<file path="config.mk">
export PLATFORM = asap7
export DESIGN_NAME = code_loader
export DESIGN_NICKNAME = d
export VERILOG_FILES = /design/src/rtl/code_loader_pkg.sv /design/src/rtl/code_loader_byte_packer.sv /design/src/rtl/code_loader.sv
export SDC_FILE = /design/constraint.sdc
export NUM_CORES = 1
export LEC_CHECK = 0
export BUFFER_PORTS_ARGS = -buffer_cell BUFx2_ASAP7_75t_R
export CORE_MARGIN = 1
export CORE_UTILIZATION = 58
export CORNER = TC
export DETAILED_ROUTE_END_ITERATION = 10
export GPL_ROUTABILITY_DRIVEN = 0
export GPL_TIMING_DRIVEN = 0
export PLACE_DENSITY = 0.83
export SYNTH_ARGS = -nofsm -noshare
export SYNTH_HDL_FRONTEND = slang
export SYNTH_HIERARCHICAL = 1
export SYNTH_MINIMUM_KEEP_SIZE = 0
export SYNTH_SLANG_ARGS = --single-unit
</file>
<file path="constraint.sdc">
# times in ps, capacitances in fF
create_clock -name clk_i -period 410 [get_ports clk_i]
set_input_delay 82 -clock clk_i [delete_from_list [all_inputs] [get_ports clk_i]]
set_output_delay 82 -clock clk_i [all_outputs]
set_load 5 [all_outputs]
</file>
<file path="src/rtl/code_loader_pkg.sv">
// Shared definitions between the code loader and the instruction store.
package code_loader_pkg;

    typedef enum logic [2:0] {
        ST_IDLE,
        ST_LEN_HI,
        ST_LEN_LO,
        ST_DATA,
        ST_WRITE,
        ST_DONE,
        ST_ERR
    } loader_state_e;

    localparam int WORD_BYTES = 4;
    localparam int IMEM_BYTES = 68;

endpackage

</file>
<file path="src/rtl/code_loader_byte_packer.sv">
// Big-endian 4-to-1 byte packer; first byte lands in word bits 31:24.
// word_full_o is combinational: high on the shift that completes a word.
module code_loader_byte_packer
    import code_loader_pkg::*;
(
    input  logic        clk_i,
    input  logic        reset_i,
    input  logic        clear_i,
    input  logic        shift_i,
    input  logic [7:0]  byte_i,
    output logic [31:0] word_o,
    output logic        word_full_o
);

    logic [1:0]  idx_q, idx_d;
    logic [31:0] word_q, word_d;

    always_comb begin
        idx_d  = idx_q;
        word_d = word_q;
        if (clear_i) begin
            idx_d = '0;
        end else if (shift_i) begin
            word_d = {word_q[23:0], byte_i};
            idx_d  = idx_q + 2'd1;
        end
    end

    always_ff @(posedge clk_i or posedge reset_i) begin
        if (reset_i) begin
            idx_q  <= '0;
            word_q <= '0;
        end else begin
            idx_q  <= idx_d;
            word_q <= word_d;
        end
    end

    assign word_o      = word_q;
    assign word_full_o = shift_i && (idx_q == 2'(WORD_BYTES - 1));

endmodule

</file>
<file path="src/rtl/code_loader.sv">
// Loads a length-framed byte stream into the instruction store one word per write,
// holding the CPU until the image is complete. Write strobe 1 cycle after a word's last byte.
module code_loader
    import code_loader_pkg::*;
#(
    parameter int MEM_BYTES = IMEM_BYTES,
    parameter int ADDR_W    = 32
)(
    input  logic              clk_i,
    input  logic              reset_i,
    input  logic              start_i,
    input  logic              byte_valid_i,
    input  logic [7:0]        byte_i,
    output logic              byte_ready_o,
    output logic              wr_en_o,
    output logic [ADDR_W-1:0] wr_addr_o,
    output logic [31:0]       wr_data_o,
    output logic              cpu_hold_o,
    output logic              done_o,
    output logic              error_o,
    output logic [15:0]       words_loaded_o
);

    localparam logic [17:0] MEM_LIMIT = 18'(MEM_BYTES);

    loader_state_e     state_q, state_d;
    logic [15:0]       len_q, len_d;
    logic [15:0]       words_q, words_d;
    logic [ADDR_W-1:0] addr_q, addr_d;
    logic [15:0]       len_full;
    logic [17:0]       len_bytes;
    logic              xfer;
    logic              pk_clear, pk_shift, pk_full;
    logic [31:0]       pk_word;

    // Ready is a pure function of state so it never loops back through valid.
    assign byte_ready_o = (state_q == ST_LEN_HI) || (state_q == ST_LEN_LO) || (state_q == ST_DATA);
    assign xfer         = byte_ready_o && byte_valid_i;
    assign len_full     = {len_q[15:8], byte_i};
    assign len_bytes    = {len_full, 2'b00};
    assign pk_shift     = xfer && (state_q == ST_DATA);

    code_loader_byte_packer u_packer (
        .clk_i       (clk_i),
        .reset_i     (reset_i),
        .clear_i     (pk_clear),
        .shift_i     (pk_shift),
        .byte_i      (byte_i),
        .word_o      (pk_word),
        .word_full_o (pk_full)
    );

    always_comb begin
        state_d  = state_q;
        len_d    = len_q;
        words_d  = words_q;
        addr_d   = addr_q;
        pk_clear = 1'b0;
        case (state_q)
            ST_IDLE, ST_DONE, ST_ERR: begin
                if (start_i) begin
                    state_d  = ST_LEN_HI;
                    words_d  = '0;
                    addr_d   = '0;
                    pk_clear = 1'b1;
                end
            end
            ST_LEN_HI: begin
                if (xfer) begin
                    len_d[15:8] = byte_i;
                    state_d     = ST_LEN_LO;
                end
            end
            ST_LEN_LO: begin
                if (xfer) begin
                    len_d[7:0] = byte_i;
                    if (len_full == 16'd0)
                        state_d = ST_DONE;
                    else if (len_bytes > MEM_LIMIT)
                        state_d = ST_ERR;
                    else
                        state_d = ST_DATA;
                end
            end
            ST_DATA: begin
                if (pk_full)
                    state_d = ST_WRITE;
            end
            ST_WRITE: begin
                addr_d  = addr_q + ADDR_W'(WORD_BYTES);
                words_d = words_q + 16'd1;
                state_d = (words_d == len_q) ? ST_DONE : ST_DATA;
            end
            default: state_d = ST_IDLE;
        endcase
    end

    always_ff @(posedge clk_i or posedge reset_i) begin
        if (reset_i) begin
            state_q <= ST_IDLE;
            len_q   <= '0;
            words_q <= '0;
            addr_q  <= '0;
        end else begin
            state_q <= state_d;
            len_q   <= len_d;
            words_q <= words_d;
            addr_q  <= addr_d;
        end
    end

    assign wr_en_o        = (state_q == ST_WRITE);
    assign wr_addr_o      = addr_q;
    assign wr_data_o      = pk_word;
    assign words_loaded_o = words_q;
    assign done_o         = (state_q == ST_DONE);
    assign error_o        = (state_q == ST_ERR);
    assign cpu_hold_o     = (state_q != ST_DONE);

endmodule

</file>
<file path="asap7_excerpts/config.mk">
# Excerpt of asap7/config.mk
# The design's config.mk overrides what is set with ?=.
export DONT_USE_CELLS          = *x1p*_ASAP7* *xp*_ASAP7*
export DONT_USE_CELLS          += SDF* ICG*
export IO_PLACER_H             ?= M4
export IO_PLACER_V             ?= M5
export MIN_ROUTING_LAYER       ?= M2
export MIN_CLK_ROUTING_LAYER   ?= M4
export MAX_ROUTING_LAYER       ?= M7
</file>
<file path="asap7_excerpts/tech.lef">
# Excerpt of asap7/lef/asap7_tech_1x_201209.lef
LAYER M2
  TYPE ROUTING ;
  DIRECTION HORIZONTAL ;
  WIDTH 0.018 ;
  PITCH 0.045 0.036 ;
END M2
LAYER M3
  TYPE ROUTING ;
  DIRECTION VERTICAL ;
  PITCH 0.036 ;
  WIDTH 0.018 ;
END M3
LAYER M4
  TYPE ROUTING ;
  DIRECTION HORIZONTAL ;
  PITCH 0.048 ;
  WIDTH 0.024 ;
END M4
LAYER M5
  TYPE ROUTING ;
  DIRECTION VERTICAL ;
  PITCH 0.048 ;
  WIDTH 0.024 ;
END M5
LAYER M6
  TYPE ROUTING ;
  DIRECTION HORIZONTAL ;
  PITCH 0.064 ;
  WIDTH 0.032 ;
END M6
LAYER M7
  TYPE ROUTING ;
  DIRECTION VERTICAL ;
  PITCH 0.064 ;
  WIDTH 0.032 ;
  TYPE ROUTING ;
  DIRECTION VERTICAL ;
END M7
# Excerpt of asap7/lef/asap7sc7p5t_28_R_1x_220121a.lef
SITE asap7sc7p5t
  CLASS CORE ;
  SIZE 0.054 BY 0.270 ;
END asap7sc7p5t
</file>
<file path="asap7_excerpts/setRC.tcl">
# Excerpt of asap7/setRC.tcl
# kohm/um and fF/um, for estimates until the routed wires are extracted.
set_layer_rc -layer M2 -resistance 4.62311E-02 -capacitance 1.84542E-01
set_layer_rc -layer M3 -resistance 3.63251E-02 -capacitance 1.53955E-01
set_layer_rc -layer M4 -resistance 2.03083E-02 -capacitance 1.89434E-01
set_layer_rc -layer M5 -resistance 1.93005E-02 -capacitance 1.71593E-01
set_layer_rc -layer M6 -resistance 1.18619E-02 -capacitance 1.76146E-01
set_layer_rc -layer M7 -resistance 1.25311E-02 -capacitance 1.47030E-01
set_wire_rc -signal -resistance 3.23151E-02 -capacitance 1.73323E-01
set_wire_rc -clock -resistance 5.13971E-02 -capacitance 1.44549E-01
</file>
<file path="asap7_excerpts/cells.lib">
/* Parts of the Liberty data used for synthesis and timing (excerpt, values as in the source). It
   holds, for a selection of cell families, the type with the most instances after synthesis of the
   first run. It also covers part of the worst setup path after synthesis of the first run. Delay
   tables are given for some arcs of that path. Of an arc's conditions, only those that set its
   delay on the path are kept. All files have the units and conditions of the first. Everything else
   is left out. */
/* asap7/lib/NLDM/asap7sc7p5t_AO_RVT_TT_nldm_211120.lib.gz */
library (asap7sc7p5t_AO_RVT_TT_nldm_211120) {
  delay_model : table_lookup;
  capacitive_load_unit (1,ff);
  leakage_power_unit : "1pW";
  time_unit : "1ps";
  voltage_unit : "1V";
  nom_temperature : 25;
  nom_voltage : 0.7;
  operating_conditions (PVT_0P7V_25C) {
    process : 1;
    temperature : 25;
    voltage : 0.7;
  }
  lu_table_template (delay_template_7x7_x1) {
    variable_1 : input_net_transition;
    variable_2 : total_output_net_capacitance;
  }
  cell (AO21x1_ASAP7_75t_R) {
    area : 0.08748;
    leakage_power () {
      value : 121.333;
    }
    pin (Y) {
      direction : output;
      function : "(A1 * A2) + (B)";
      max_capacitance : 46.08;
    }
    pin (A1) {
      direction : input;
      capacitance : 0.556025;
    }
    pin (A2) {
      direction : input;
      capacitance : 0.57002;
    }
    pin (B) {
      direction : input;
      capacitance : 0.570737;
    }
  }
  cell (AO21x2_ASAP7_75t_R) {
    area : 0.10206;
    pin (Y) {
      direction : output;
      function : "(A1 * A2) + (B)";
      max_capacitance : 92.16;
      timing () {
        related_pin : "B";
        timing_sense : positive_unate;
        timing_type : combinational;
        when : "(!A1 * A2)";
        cell_fall (delay_template_7x7_x1) {
          index_1 ("5, 10, 20, 40, 80, 160, 320");
          index_2 ("1.44, 2.88, 5.76, 11.52, 23.04, 46.08, 92.16");
          values ( \
            "25.3696, 28.8538, 34.6081, 44.69, 63.7281, 101.22, 175.987", \
            "26.6295, 30.1124, 35.8648, 45.9498, 64.9904, 102.484, 177.252", \
            "29.1894, 32.6963, 38.4512, 48.5355, 67.5817, 105.079, 179.854", \
            "34.1224, 37.5864, 43.2999, 53.4148, 72.4574, 109.941, 184.702", \
            "41.351, 45.0152, 50.9748, 61.3728, 80.532, 118.021, 192.775", \
            "52.1815, 56.1485, 62.4255, 72.9773, 92.2579, 129.884, 204.626", \
            "67.6085, 72.0037, 78.7969, 89.6165, 109.178, 146.751, 221.601" \
          );
        }
      }
    }
    pin (A1) {
      direction : input;
      capacitance : 0.556339;
    }
    pin (A2) {
      direction : input;
      capacitance : 0.5718;
    }
    pin (B) {
      direction : input;
      capacitance : 0.572446;
    }
  }
}
/* asap7/lib/NLDM/asap7sc7p5t_INVBUF_RVT_TT_nldm_220122.lib.gz */
library (asap7sc7p5t_INVBUF_RVT_TT_nldm_211120) {
  cell (INVx1_ASAP7_75t_R) {
    area : 0.04374;
    leakage_power () {
      value : 51.1588;
    }
    pin (Y) {
      direction : output;
      function : "!A";
      max_capacitance : 46.08;
    }
    pin (A) {
      direction : input;
      capacitance : 0.619928;
    }
  }
}
/* asap7/lib/NLDM/asap7sc7p5t_OA_RVT_TT_nldm_211120.lib.gz */
library (asap7sc7p5t_OA_RVT_TT_nldm_211120) {
  cell (OA21x2_ASAP7_75t_R) {
    area : 0.10206;
    leakage_power () {
      value : 177.822;
    }
    pin (Y) {
      direction : output;
      function : "(A1 * B) + (A2 * B)";
      max_capacitance : 92.16;
    }
    pin (A1) {
      direction : input;
      capacitance : 0.554684;
    }
    pin (A2) {
      direction : input;
      capacitance : 0.584891;
    }
    pin (B) {
      direction : input;
      capacitance : 0.572654;
    }
  }
}
/* asap7/lib/NLDM/asap7sc7p5t_SEQ_RVT_TT_nldm_220123.lib */
library (asap7sc7p5t_SEQ_RVT_TT_nldm_220123) {
  cell (DFFASRHQNx1_ASAP7_75t_R) {
    area : 0.37908;
    leakage_power () {
      value : 288.555;
    }
    pin (QN) {
      direction : output;
      function : "IQN";
      max_capacitance : 46.08;
    }
    pin (CLK) {
      direction : input;
      capacitance : 0.462899;
    }
    pin (D) {
      direction : input;
      capacitance : 0.561679;
    }
    pin (RESETN) {
      direction : input;
      capacitance : 0.73979;
    }
    pin (SETN) {
      direction : input;
      capacitance : 1.07945;
    }
    ff (IQN,IQNN) {
      clear : "!SETN";
      clocked_on : "CLK";
      next_state : "!D";
      preset : "!RESETN";
    }
  }
}
/* asap7/lib/NLDM/asap7sc7p5t_SIMPLE_RVT_TT_nldm_211120.lib.gz */
library (asap7sc7p5t_SIMPLE_RVT_TT_nldm_211120) {
  lu_table_template (delay_template_7x7_x1) {
    variable_1 : input_net_transition;
    variable_2 : total_output_net_capacitance;
  }
  cell (OR3x1_ASAP7_75t_R) {
    area : 0.08748;
    leakage_power () {
      value : 98.7865;
    }
    pin (Y) {
      direction : output;
      function : "(A) + (B) + (C)";
      max_capacitance : 46.08;
    }
    pin (A) {
      direction : input;
      capacitance : 0.591509;
    }
    pin (B) {
      direction : input;
      capacitance : 0.553062;
    }
    pin (C) {
      direction : input;
      capacitance : 0.553348;
    }
  }
  cell (OR5x1_ASAP7_75t_R) {
    area : 0.11664;
    pin (Y) {
      direction : output;
      function : "(A) + (B) + (C) + (D) + (E)";
      max_capacitance : 46.08;
      timing () {
        related_pin : "C";
        timing_sense : positive_unate;
        timing_type : combinational;
        cell_fall (delay_template_7x7_x1) {
          index_1 ("5, 10, 20, 40, 80, 160, 320");
          index_2 ("0.72, 1.44, 2.88, 5.76, 11.52, 23.04, 46.08");
          values ( \
            "43.0348, 47.5751, 54.8242, 66.6973, 87.219, 125.387, 200.241", \
            "44.1317, 48.6544, 55.9246, 67.7961, 88.3239, 126.508, 201.35", \
            "46.1618, 50.6988, 57.9767, 69.8347, 90.3825, 128.526, 203.373", \
            "50.0224, 54.5835, 61.8386, 73.7033, 94.2386, 132.428, 207.255", \
            "56.4011, 61.1034, 68.5777, 80.5696, 101.269, 139.418, 214.275", \
            "65.8652, 70.776, 78.4537, 90.8087, 111.851, 150.493, 225.353", \
            "80.3674, 85.7189, 93.9004, 106.673, 128.13, 166.921, 242.318" \
          );
        }
      }
    }
    pin (A) {
      direction : input;
      capacitance : 0.516661;
    }
    pin (B) {
      direction : input;
      capacitance : 0.469667;
    }
    pin (C) {
      direction : input;
      capacitance : 0.468006;
    }
    pin (D) {
      direction : input;
      capacitance : 0.468636;
    }
    pin (E) {
      direction : input;
      capacitance : 0.505944;
    }
  }
}
</file>
== After elaboration in Yosys (flattened, before gate mapping) ==
Cells that the tools add are included.

* $add $sub $neg: 3
* $lt $le $gt $ge: 1
* Equal/unequal tests: 13
* Muxes and demuxes: 16
* Bitwise gates (word level): 1
* Reductions and logical operators: 15

{| class="wikitable"
|+ Operator list
! cell !! count
|-
| $pmux 32 s2 || 1
|-
| $add 32x3->32 const B || 1
|-
| $mux 32 || 1
|-
| $pmux 16 s2 || 1
|-
| $mux 3 || 7
|-
| $gt 18x7->1 const B || 1
|-
| $add 16x1->16 const B || 1
|-
| $eq 16x16->1 || 1
|-
| $logic_not 16->1 || 1
|-
| $mux 16 || 1
|-
| $pmux 3 s5 || 1
|-
| $eq 3x3->1 const B || 3
|-
| $ne 2x2->1 const B || 4
|-
| $reduce_and 2->1 || 4
|-
| $eq 3x2->1 const B || 2
|-
| $mux 2 || 2
|-
| $reduce_and 4->1 || 1
|-
| $reduce_bool 2->1 || 2
|-
| $eq 3x1->1 const B || 1
|-
| $logic_and 1x1->1 || 3
|-
| $logic_not 3->1 || 1
|-
| $ne 3x3->1 const B || 1
|-
| $reduce_or 3->1 || 1
|-
| $add 2x1->2 const B || 1
|-
| other kinds (4) || 6
|}

* Register bits after elaboration: 101
* Input port bits: 12
* Output and inout port bits: 85
* Word-level logic and storage cells: 56

== Depth between registers and ports, before layout ==
Gate-level depths: netlist of the first run.

* Depth after elaboration: 8
* Mapped depth: 12
* Depth with buffers taken out: 9

== Hierarchy ==
Netlist of the first run, hierarchy kept.

{| class="wikitable"
|+ By module, submodules not included
! module !! times used !! cells each !! area each (um^2) !! seq. area each (um^2)
|-
| code_loader || 1 || 454 || 59.355 || 24.640
|-
| code_loader_byte_packer || 1 || 152 || 22.716 || 12.889
|}

== Least setup slack after synthesis of the first run ==
OpenSTA, ideal clock, no wires.

* Path kind: register to register
* Start: register addr_q[6] (netlist: wr_addr_o[6])
* End: register addr_q[25] (netlist: wr_addr_o[25])
* Arrival: 351.3 ps
* Required time: 401.5 ps
* Path slack: 50.2 ps
* Cell stages (with the launch flop): 8
* Path buffers: 1
* Clock period less this slack: 359.8 ps
* Cell sequence: DFFASRHQNx1 -> OR5x1 -> OR5x1 -> BUFx3 -> OR5x1 -> OR2x2 -> OA211x2 -> AO21x2

* Cells in the longest elaborated chain, start to end: 2

{| class="wikitable"
|+ RTL lines
! what !! line !! RTL
|-
| from (decl) || code_loader.sv:29 || <nowiki>logic [ADDR_W-1:0] addr_q, addr_d;</nowiki>
|-
| from (signal assigned) || code_loader.sv:108 || <nowiki>addr_q <= addr_d;</nowiki>
|-
| $add 32x3->32 || code_loader.sv:90 || <nowiki>addr_d = addr_q + ADDR_W'(WORD_BYTES);</nowiki>
|-
| $pmux 32 s2 || code_loader.sv:59 || <nowiki>case (state_q)</nowiki>
|}

No other way between the ends.
A chain may end at the register's enable or synchronous reset.

== Final worst setup path of the first run ==
* Start: register state_q[1]
* End: output wr_en_o

* Cells in the longest elaborated chain, start to end: 1

{| class="wikitable"
|+ RTL lines
! what !! line !! RTL
|-
| from (decl) || code_loader.sv:26 || <nowiki>loader_state_e state_q, state_d;</nowiki>
|-
| from (signal assigned) || code_loader.sv:105 || <nowiki>state_q <= state_d;</nowiki>
|-
| $eq 3x3->1 || code_loader.sv:112 || <nowiki>assign wr_en_o = (state_q == ST_WRITE);</nowiki>
|-
| to (decl) || code_loader.sv:15 || <nowiki>output logic wr_en_o,</nowiki>
|}

No other way between the ends.

== Cells and area after synthesis of the first run, for the excerpt's cell types ==
{| class="wikitable"
|+ Instances and area
! cell type !! count !! area of all instances (um^2)
|-
| INVx1 || 102 || 4.461
|-
| DFFASRHQNx1 || 99 || 37.529
|-
| AO21x1 || 71 || 6.211
|-
| OA21x2 || 63 || 6.430
|-
| OR3x1 || 34 || 2.974
|-
| OR5x1 || 8 || 0.933
|-
| AO21x2 || 2 || 0.204
|-
| types not in the excerpt (30) || 227 || 23.328
|-
| all cells || 606 || 82.071
|}

== Worst setup path after synthesis of the first run, arc by arc ==
OpenSTA, ideal clock, no wires.

* Path kind: register to register
* Launch clock arrival: 0.0 ps

{| class="wikitable"
|+ Arcs
! cell type !! pins !! transitions !! input slew (ps) !! output load (fF) !! cell delay (ps) !! output arrival (ps)
|-
| DFFASRHQNx1 || CLK to QN || rise to fall || 0.0 || 2.93 || 65.7 || 65.7
|-
| OR5x1 || E to Y || fall to fall || 38.5 || 4.20 || 68.6 || 134.4
|-
| OR5x1 || C to Y || fall to fall || 40.1 || 0.63 || 49.5 || 183.8
|-
| BUFx3 || A to Y || fall to fall || 15.6 || 5.04 || 25.4 || 209.2
|-
| OR5x1 || E to Y || fall to fall || 16.0 || 1.68 || 53.4 || 262.6
|-
| OR2x2 || B to Y || fall to fall || 23.4 || 2.69 || 31.3 || 294.0
|-
| OA211x2 || A2 to Y || fall to fall || 15.8 || 0.57 || 32.2 || 326.1
|-
| AO21x2 || B to Y || fall to fall || 12.6 || 0.56 || 25.2 || 351.3
|}

* Arrival: 351.3 ps
* Required time: 401.5 ps
* Path slack: 50.2 ps

==> results of run 1 <==
[cells by family after synthesis]
group,Yosys count,synth area share
buffers and inverters,139,0.0945
other,3,0.00160
xor gates and xnor gates,22,0.0430
and+or+nand+nor,168,0.189
AOI/OAI and AO/OA,175,0.214
DFF,99,0.457
[state kept, by name (all words and copies together), names as in the netlist]
| register | cells |
|---|---|
| u_packer/word_o | 32 |
| u_packer/idx_q | 2 |
| len_q | 16 |
| wr_addr_o | 30 |
| words_loaded_o | 16 |
| state_q | 3 |
[placed cells by master, fill, tap and decap left out, types with 3 or more instances in the layout]
| master | instances |
|---|---|
| AO32x1 | 5 |
| OR4x1 | 15 |
| INVx1 | 100 |
| INVx4 | 3 |
| OAI21x1 | 14 |
| OR5x1 | 8 |
| BUFx2 | 112 |
| AND3x1 | 26 |
| BUFx4f | 3 |
| OR2x2 | 15 |
| OR3x1 | 34 |
| XNOR2x2 | 15 |
| DFFASRHQNx1 | 99 |
| AO22x1 | 4 |
| OA211x2 | 8 |
| XOR2x2 | 7 |
| BUFx6f | 5 |
| BUFx4 | 9 |
| OA21x2 | 63 |
| NAND2x1 | 28 |
| BUFx3 | 8 |
| AND2x2 | 15 |
| AO21x1 | 71 |
| TIEHIx1 | 99 |
| AND4x1 | 5 |
| NOR2x1 | 17 |
| AOI21x1 | 4 |
[worst paths after layout]
kind,start,to,slack (ps)
worst max-delay path,state_q[1],wr_en_o,15
worst min-delay path,reset_i,wr_addr_o[19],33
worst max register to register,wr_addr_o[5],wr_addr_o[31],29
worst min register to register,wr_addr_o[11],wr_addr_o[11],66
max in group asynchronous,reset_i,len_q[13],271
min in group clk_i,byte_i[1],len_q[9],37
[per-stage QoR]
stage                     std cells  hold WS (ps)   util  area (µm²)  total power, mW
after floorplan                 704          62.3      -        86.4             1.01
after global placement          884          65.7  0.697        95.7             1.13
after detailed placement        886          67.0  0.701        96.3             1.14
after CTS                       901          32.3  0.715        98.2             1.31
after global routing            901          32.5  0.715        98.2             1.35
final                           901          33.3  0.715        98.2             1.31
[cell type report]
cell class | instances | area, µm² | area share
buffer | 34 | 3.09 | 0.0315
tap | 86 | 2.51 | 0.0255
multi-input combinational | 365 | 36.7 | 0.373
clock buffer | 12 | 1.50 | 0.0153
clock inverter | 4 | 0.365 | 0.00371
sequential | 99 | 37.5 | 0.382
timing repair buffer | 96 | 7.44 | 0.0757
inverter | 104 | 4.68 | 0.0477
tie | 101 | 4.42 | 0.0450
[worst max-delay path, cell delays in order (launching register included)]
cell and delay (ps):
DFFASRHQNx1 60, BUFx3 31, NAND2x1 26, OR2x2 31, BUFx3 33, INVx5 25, BUFx2 35
[power by group through the flow]
stage          clock network, mW  registers, mW  logic (mW)
3_3_place_gp                   0          0.416       0.717
3_5_place_dp                   0          0.418       0.726
6_report                   0.172          0.410       0.730
5_1_grt                    0.182          0.413       0.758
2_1_floorplan                  0          0.408       0.602
4_1_cts                    0.174          0.410       0.728
[per-layer routing]
layer	GRT usage	share of wire	vias to the layer above
M2	0.239	0.35	3359
M6	0	0	0
M5	0.0327	0.031	0
M1	-	-	2318
M7	0	0	-
M3	0.223	0.51	450
M4	0.0289	0.11	68
[synthesized netlist by cell type, drive strengths merged]
cell / n
INV: 104
NAND3: 1
OA22: 1
BUF: 35
XNOR2: 15
AOI211: 1
TIELO: 1
AND3: 26
AND4: 5
OAI21: 14
AO22: 4
AO32: 5
OR3: 34
OR5: 8
NOR2: 17
OR4: 15
NAND2: 29
XOR2: 7
OR2: 15
OA21: 63
AND5: 1
AO221: 1
OA211: 8
NOR3: 2
DFFASRHQN: 99
TIEHI: 2
AOI21: 4
AND2: 15
AO21: 73
OAI22: 1
[repair_timing]
action | CTS | global route
hold buffers | 0 | 0
gates resized for setup | 3 | 2
setup endpoints to repair | 1 | 1
==> impl_metrics.env, run 1 <==
export IMPL_status="complete, no violations"
export IMPL_critPathMaxFanout=18
export IMPL_h_tree_depth=3
export IMPL_p_leak_nw=74.3
export IMPL_num_fill_cells=695
export IMPL_area_growth_pct=19.6
export IMPL_synth_seq_cells=99
export IMPL_wl_m2_um=591
export IMPL_groute_usage_overall=0.107
export IMPL_nNetsFinal=822
export IMPL_design_core_area_um2=137
export IMPL_p_int_mw=0.759
export IMPL_antenna_cells=0
export IMPL_place_ws_ps=29.1
export IMPL_viasPerCell=6.88
export IMPL_rr_worst_depth=6
export IMPL_grt_max_degree=35
export IMPL_cp_required_ps=328
export IMPL_setup_slack_ps=15.4
export IMPL_fmax_ghz=2.53
export IMPL_synth_top_area_share=0.457
export IMPL_cts_root_buf="BUFx4"
export IMPL_synth_area_um2=82.1
export IMPL_fp_dieArea_um2=193
export IMPL_p_sw_frac=0.421
export IMPL_wl_per_cell_um=1.88
export IMPL_power_frac_clock=0.131
export IMPL_power_frac_comb=0.556
export IMPL_max_slew_margin=0.116
export IMPL_port_buffers=94
export IMPL_die_height_um=13.9
export IMPL_synth_top_area_cell="DFFASRHQNx1"
export IMPL_ys_types=37
export IMPL_cts_buffers=9
export IMPL_fin_crit_sh=0.962
export IMPL_dp_hpwl_um=1300
export IMPL_grt_overflow=0
export IMPL_clock_sinks=99
export IMPL_drt_iter0_drc=167
export IMPL_tightestPinTransition_ps=283
export IMPL_p_per_area_mw_per_mm2=13400
export IMPL_critical_path_class="reg -> out"
export IMPL_die_w_um=13.9
export IMPL_hp_class="in -> async"
export IMPL_rsz0062_at_grt="no"
export IMPL_drv_slew=0
export IMPL_grt_pass1_vias=5622
export IMPL_setup_tns_ps=0
export IMPL_ys_top_cells_by_area="DFFASRHQNx1 (46%), OA21x2 (7.8%), AO21x1 (7.6%)"
export IMPL_tritoncts="built"
export IMPL_postCtsSetupBuffers=0
export IMPL_synth_warnings=33
export IMPL_clock_tree_buffer_depth=2
export IMPL_cp_end_kind="primary output"
export IMPL_clock_latency_ps=68
export IMPL_dr_total_vias=6195
export IMPL_avgSynthCellArea_um2=0.135
export IMPL_m4WireLength_um=186
export IMPL_drtPass1Iterations=4
export IMPL_maxCapViolations=0
export IMPL_clk_pin_slew_ps=30
export IMPL_fin_crit_ps=395
export IMPL_start_util=0.598
export IMPL_drc=0
export IMPL_grt_pass1_wl_um=2690
export IMPL_hold_viol_final=0
export IMPL_switching_power_mw=0.553
export IMPL_p_seq_frac=0.312
export IMPL_ir_drop_uv=3910
export IMPL_arrival_ps=313
export IMPL_drive_gt1_frac=0.340
export IMPL_wl_um=1690
export IMPL_wl_m3_um=861
export IMPL_ios=97
export IMPL_syn_inst=606
export IMPL_ys_seq_area_frac=0.457
export IMPL_finClkSkew_ps=5.48
export IMPL_cp_start_kind="flop"
export IMPL_setup_viol=0
export IMPL_rows=43
export IMPL_ant_nets=0
(Power assumes the default switching activity.)
==> run 2, diff against run 1 <==
Settings changed: REMOVE_ABC_BUFFERS set to 1.
==> run 2 against run 1 <==
Total power barely moved. Via count barely moved. Final cell count fell by 2.4%. Die area did not move. First-iteration DRC count rose by 71%. Critical endpoint is now wr_addr_o[25]. Largest cell class unchanged. Largest power group unchanged. Highest routed layer unchanged.
==> impl_metrics.env, run 2 (same netlist as run 1, synthesis figures left out) <==
export IMPL_slowest_stage="OR5x1"
export IMPL_power_frac_comb=0.546
export IMPL_drc=0
export IMPL_max_stage_delay_ps=78
export IMPL_rr_worst_depth=6
export IMPL_cts_root_buf="BUFx4"
export IMPL_grt_overflow=0
export IMPL_p_int_mw=0.759
export IMPL_fmax_ghz=2.57
export IMPL_crit_path_cell_trace="OR5x1, OR5x1, OR5x1, OR2x2, OA211x2, AO21x2"
export IMPL_groute_usage_overall=0.106
export IMPL_wl_m2_um=568
export IMPL_hp_class="in -> async"
export IMPL_switching_power_mw=0.552
export IMPL_crit_top_cell="OR5x1"
export IMPL_cts_hold_buf=0
export IMPL_design_core_area_um2=137
export IMPL_port_buffers=94
export IMPL_ant_nets=0
export IMPL_timing_hold_ws_ps=16.6
export IMPL_h_tree_depth=3
export IMPL_finClkSkew_ps=4.76
export IMPL_fin_crit_ps=389
export IMPL_cp_required_ps=473
export IMPL_fp_dieArea_um2=193
export IMPL_start_util=0.598
export IMPL_clock_latency_ps=67
export IMPL_grt_max_degree=38
export IMPL_die_w_um=13.9
export IMPL_placedCellCount=851
export IMPL_grt_pass1_vias=5623
export IMPL_grt_pass1_wl_um=2700
export IMPL_rows=43
export IMPL_setup_viol=0
export IMPL_ir_drop_uv=3660
export IMPL_drt_iter0_drc=286
export IMPL_largest_reg_flops=32
export IMPL_hold_viol_final=0
export IMPL_rsz0062_at_grt="no"
export IMPL_tritoncts="built"
export IMPL_ios=97
export IMPL_reg2reg_setup_slack_ps=21
export IMPL_dp_hpwl_um=1150
export IMPL_max_slew_margin=0.0830
export IMPL_wl_um=1660
export IMPL_p_per_area_mw_per_mm2=13500
export IMPL_cts_buffers=9
export IMPL_cp_start_kind="flop"
export IMPL_wl_per_cell_um=1.89
export IMPL_drv_slew=0
export IMPL_clk_pin_slew_ps=29
export IMPL_clock_sinks=99
export IMPL_p_leak_nw=71.0
export IMPL_wl_m3_um=858
export IMPL_dr_total_vias=6191
export IMPL_clock_tree_buffer_depth=2
export IMPL_maxCapViolations=0
export IMPL_placed_cell_area_um2=93.2
export IMPL_p_seq_frac=0.316
export IMPL_power_frac_clock=0.138
export IMPL_critical_path_class="reg -> reg"
export IMPL_nNetsFinal=800
export IMPL_final_cell_mix="INVx1 (99), DFFASRHQNx1 (99), TIEHIx1 (99), BUFx2 (94), AO21x1 (71)"
export IMPL_finalNonFillerCells=879
export IMPL_tightestPinTransition_ps=293
export IMPL_status="complete, no violations"
export IMPL_fin_crit_sh=0.949
export IMPL_viasPerCell=7.04
export IMPL_cp_end_kind="flop"
export IMPL_arrival_ps=452
export IMPL_critPathMaxFanout=7
export IMPL_m4WireLength_um=167
export IMPL_power_mw=1.31
export IMPL_p_sw_frac=0.421
export IMPL_area_growth_pct=17.9
export IMPL_drtPass1Iterations=4
export IMPL_drive_gt1_frac=0.324
export IMPL_design_area_um2=96.8
export IMPL_top_layer="M5"
export IMPL_antenna_cells=0
export IMPL_die_height_um=13.9
run 2: cell count changes in the layout (fill, tap and decap cells not counted), sizes merged:
| cell | before | now |
|---|---|---|
| BUF | 142 | 119 |
| NAND2 | 29 | 30 |
| INV | 108 | 107 |
| OAI21 | 14 | 15 |
run 2: worst max-delay path: cells and delay by family (launching register included):
kind	cells	cell delay [ps]
AOI/OAI and AO/OA	2	59
and+or+nand+nor	4	245
DFF	1	77
run 2: area by class of cell:
type | instances | area, µm²
repair buffers | 106 | 8.49
clock buffers | 13 | 1.68
well taps | 86 | 2.51
multi-input cells | 367 | 37.1
clock inverters | 3 | 0.321
fillers | 687 | 40.5
inverters | 104 | 4.68
flip-flops and latches | 99 | 37.5
tie cells | 101 | 4.42
run 2: power by group through the flow:
| stage | sequential [mW] | clock, mW | combinational, mW |
|---|---|---|---|
| after floorplan | 0.421 | 0 | 0.555 |
| after global placement | 0.431 | 0 | 0.660 |
| after detailed placement | 0.433 | 0 | 0.671 |
| after CTS | 0.414 | 0.182 | 0.705 |
| after global routing | 0.419 | 0.192 | 0.747 |
| final | 0.414 | 0.181 | 0.716 |
run 2: what timing repair did:
item | 4_1_cts | 5_1_grt
pin swaps | 1 | 1
cloned | 2 | 0
setup buffers | 6 | 4
gates resized for setup | 6 | 4
endpoints found under the setup margin | 41 | 35
run 2: metrics by stage:
step                      setup TNS, ps  setup slack [ps]   util
final                                 0              21.1  0.705
after global routing                  0              10.1  0.705
after CTS                             0             0.547  0.700
after detailed placement          -3275             -97.1  0.679
after global placement            -3076             -90.8  0.674
after floorplan                   -2195             -67.7      -
run 2: worst paths after layout:
check,start,end
setup / recovery,wr_addr_o[6],wr_addr_o[25]
hold / removal,reset_i,state_q[0]
setup reg to reg,wr_addr_o[6],wr_addr_o[25]
hold reg to reg,wr_addr_o[11],wr_addr_o[11]
max in group asynchronous,reset_i,u_packer/word_o[22]
min in group clk_i,byte_i[1],u_packer/word_o[1]
run 2: layer usage:
| layer | vias to the layer above | GRT usage |
|---|---|---|
| M4 | 79 | 0.0254 |
| M1 | 2277 | - |
| M5 | 0 | 0.0360 |
| M6 | 0 | 0 |
| M3 | 462 | 0.217 |
| M2 | 3373 | 0.241 |
| M7 | - | 0 |
==> run 3, diff against run 2 <==
Settings changed: CORE_UTILIZATION 58 to 52, PLACE_DENSITY 0.83 to 0.79.
Clock period 410 ps to 340 ps, I/O delays scaled along.
==> run 3 against run 2 <==
Register-to-register slack worse by 20 ps. Sequential cell count unchanged. Via count up 5.3%. Highest routed layer unchanged. Clock skew about the same. Clock power up 8%. Sequential power up 19%. Global-route usage down 0.19 points. Critical endpoint is now wr_addr_o[31]. Die area up 9.8%. Count of clock-buffer cells in the layout unchanged. Wire length up 12%. First-iteration DRC count down 34%.
==> impl_metrics.env, run 3 (same netlist as run 1, synthesis figures left out) <==
export IMPL_ant_nets=0
export IMPL_h_tree_depth=3
export IMPL_fin_util=0.665
export IMPL_grt_pass1_vias=5942
export IMPL_port_buffers=94
export IMPL_viasPerCell=6.83
export IMPL_wl_m3_um=976
export IMPL_area_growth_pct=26.0
export IMPL_wl_um=1860
export IMPL_multiInputGateArea_um2=38.0
export IMPL_max_stage_delay_ps=68
export IMPL_clock_tree_buffer_depth=2
export IMPL_drv_slew=0
export IMPL_finClkSkew_ps=4.80
export IMPL_die_w_um=14.6
export IMPL_dr_total_vias=6519
export IMPL_fin_crit_sh=0.996
export IMPL_drc=0
export IMPL_hold_viol_final=0
export IMPL_setup_tns_ps=0
export IMPL_tritoncts="built"
export IMPL_largest_reg_flops=32
export IMPL_cts_buffers=9
export IMPL_die_height_um=14.6
export IMPL_start_util=0.527
export IMPL_wl_per_cell_um=1.95
export IMPL_grt_pass1_wl_um=2860
export IMPL_status="complete, no violations"
export IMPL_critPathMaxFanout=4
export IMPL_design_core_area_um2=156
export IMPL_final_cell_mix="DFFASRHQNx1 (99), TIEHIx1 (99), INVx1 (98), BUFx2 (94), BUFx3 (74)"
export IMPL_drt_iter0_drc=188
export IMPL_ir_drop_uv=4200
export IMPL_setup_viol=0
export IMPL_grt_max_degree=37
export IMPL_cp_start_kind="flop"
export IMPL_drtPass1Iterations=4
export IMPL_clk_pin_slew_ps=29
export IMPL_fin_crit_ps=339
export IMPL_critical_path_class="reg -> reg"
export IMPL_maxCapViolations=0
export IMPL_nNetsFinal=870
export IMPL_fmax_ghz=2.95
export IMPL_top_layer="M5"
export IMPL_rsz0062_at_grt="yes"
export IMPL_num_fill_cells=821
export IMPL_groute_usage_overall=0.104
export IMPL_p_leak_nw=84.4
export IMPL_crit_top_cell="OR4x1"
export IMPL_cp_required_ps=406
export IMPL_wl_m2_um=620
export IMPL_cp_end_kind="flop"
export IMPL_antenna_cells=0
export IMPL_max_slew_margin=0.0842
export IMPL_drive_gt1_frac=0.386
export IMPL_dp_hpwl_um=1160
export IMPL_arrival_ps=405
export IMPL_cts_root_buf="BUFx4"
export IMPL_p_per_area_mw_per_mm2=15800
export IMPL_cpLargestDelayFamily="simple AND/OR/NAND/NOR gates"
export IMPL_tightestPinTransition_ps=293
export IMPL_grt_overflow=0
export IMPL_cp_num_buf_inv=0
export IMPL_ios=97
export IMPL_m4WireLength_um=199
export IMPL_fp_dieArea_um2=212
export IMPL_regArea_um2=37.5
export IMPL_crit_path_cell_trace="OR5x2, OR4x1, OR4x1, OR4x1, OA211x2, AO21x2"
export IMPL_cts_hold_buf=0
export IMPL_rows=46
export IMPL_clock_latency_ps=66
export IMPL_slowest_stage="OR5x2"
export IMPL_clock_sinks=99
export IMPL_hp_class="in -> async"
[run 3: where the power goes]
group / internal (mW) / switching [mW]
sequential: 0.429 / 0.0644
combinational: 0.435 / 0.512
clock: 0.0800 / 0.116
total: 0.944 / 0.693
[run 3: repair_timing]
item,in CTS,in global routing
setup buffers,47,28
endpoints found under the setup margin,78,44
gates cloned,5,2
hold endpoints to repair,0,0
pin swaps,11,25
resized for setup,14,17
[run 3: area by class of cell]
cell class	count	area share
tap	92	0.0259
clock inverter	3	0.00240
timing repair buffer	171	0.137
sequential	99	0.363
clock buffer	13	0.0140
timing repair inverter	1	0.000846
multi-input combinational	371	0.368
tie	101	0.0427
inverter	104	0.0462
[run 3: worst register-to-register path: stages, from the launching register on]
cell and delay, ps:
DFFASRHQNx1 66, OR5x2 68, OR4x1 46, OR4x1 45
OR4x1 51, OA211x2 36, AO21x2 26
[run 3: stage by stage]
stage / instances / power (mW) / instance area, µm² / setup slack, ps / hold WS, ps
final: 955 / 1.64 / 103 / 1.45 / 18.0
after detailed placement: 857 / 1.33 / 93.3 / -166 / 67.1
after floorplan: 669 / 1.18 / 83.2 / -138 / 62.3
after global placement: 855 / 1.32 / 92.7 / -161 / 65.5
after global routing: 955 / 1.69 / 103 / -5.40 / 19.2
after CTS: 925 / 1.59 / 100 / -34.1 / 19.9
[run 3: final timing paths]
check	startpoint	cells after the start	slack (ps)	endpoint
max in group asynchronous	reset_i	2	214	u_packer/word_o[6]
hold / removal	reset_i	2	18	state_q[0]
min in group clk_i	byte_i[7]	2	26	u_packer/word_o[7]
setup reg to reg	wr_addr_o[6]	6	1	wr_addr_o[31]
setup / recovery	wr_addr_o[6]	6	1	wr_addr_o[31]
hold reg to reg	u_packer/word_o[21]	2	69	u_packer/word_o[29]
[run 3: layer usage]
layer  up-vias  global-route usage
M5           0              0.0329
M1        2423                   -
M2        3548               0.235
M4          82              0.0254
M6           0                   0
M3         466               0.215
M7           -                   0
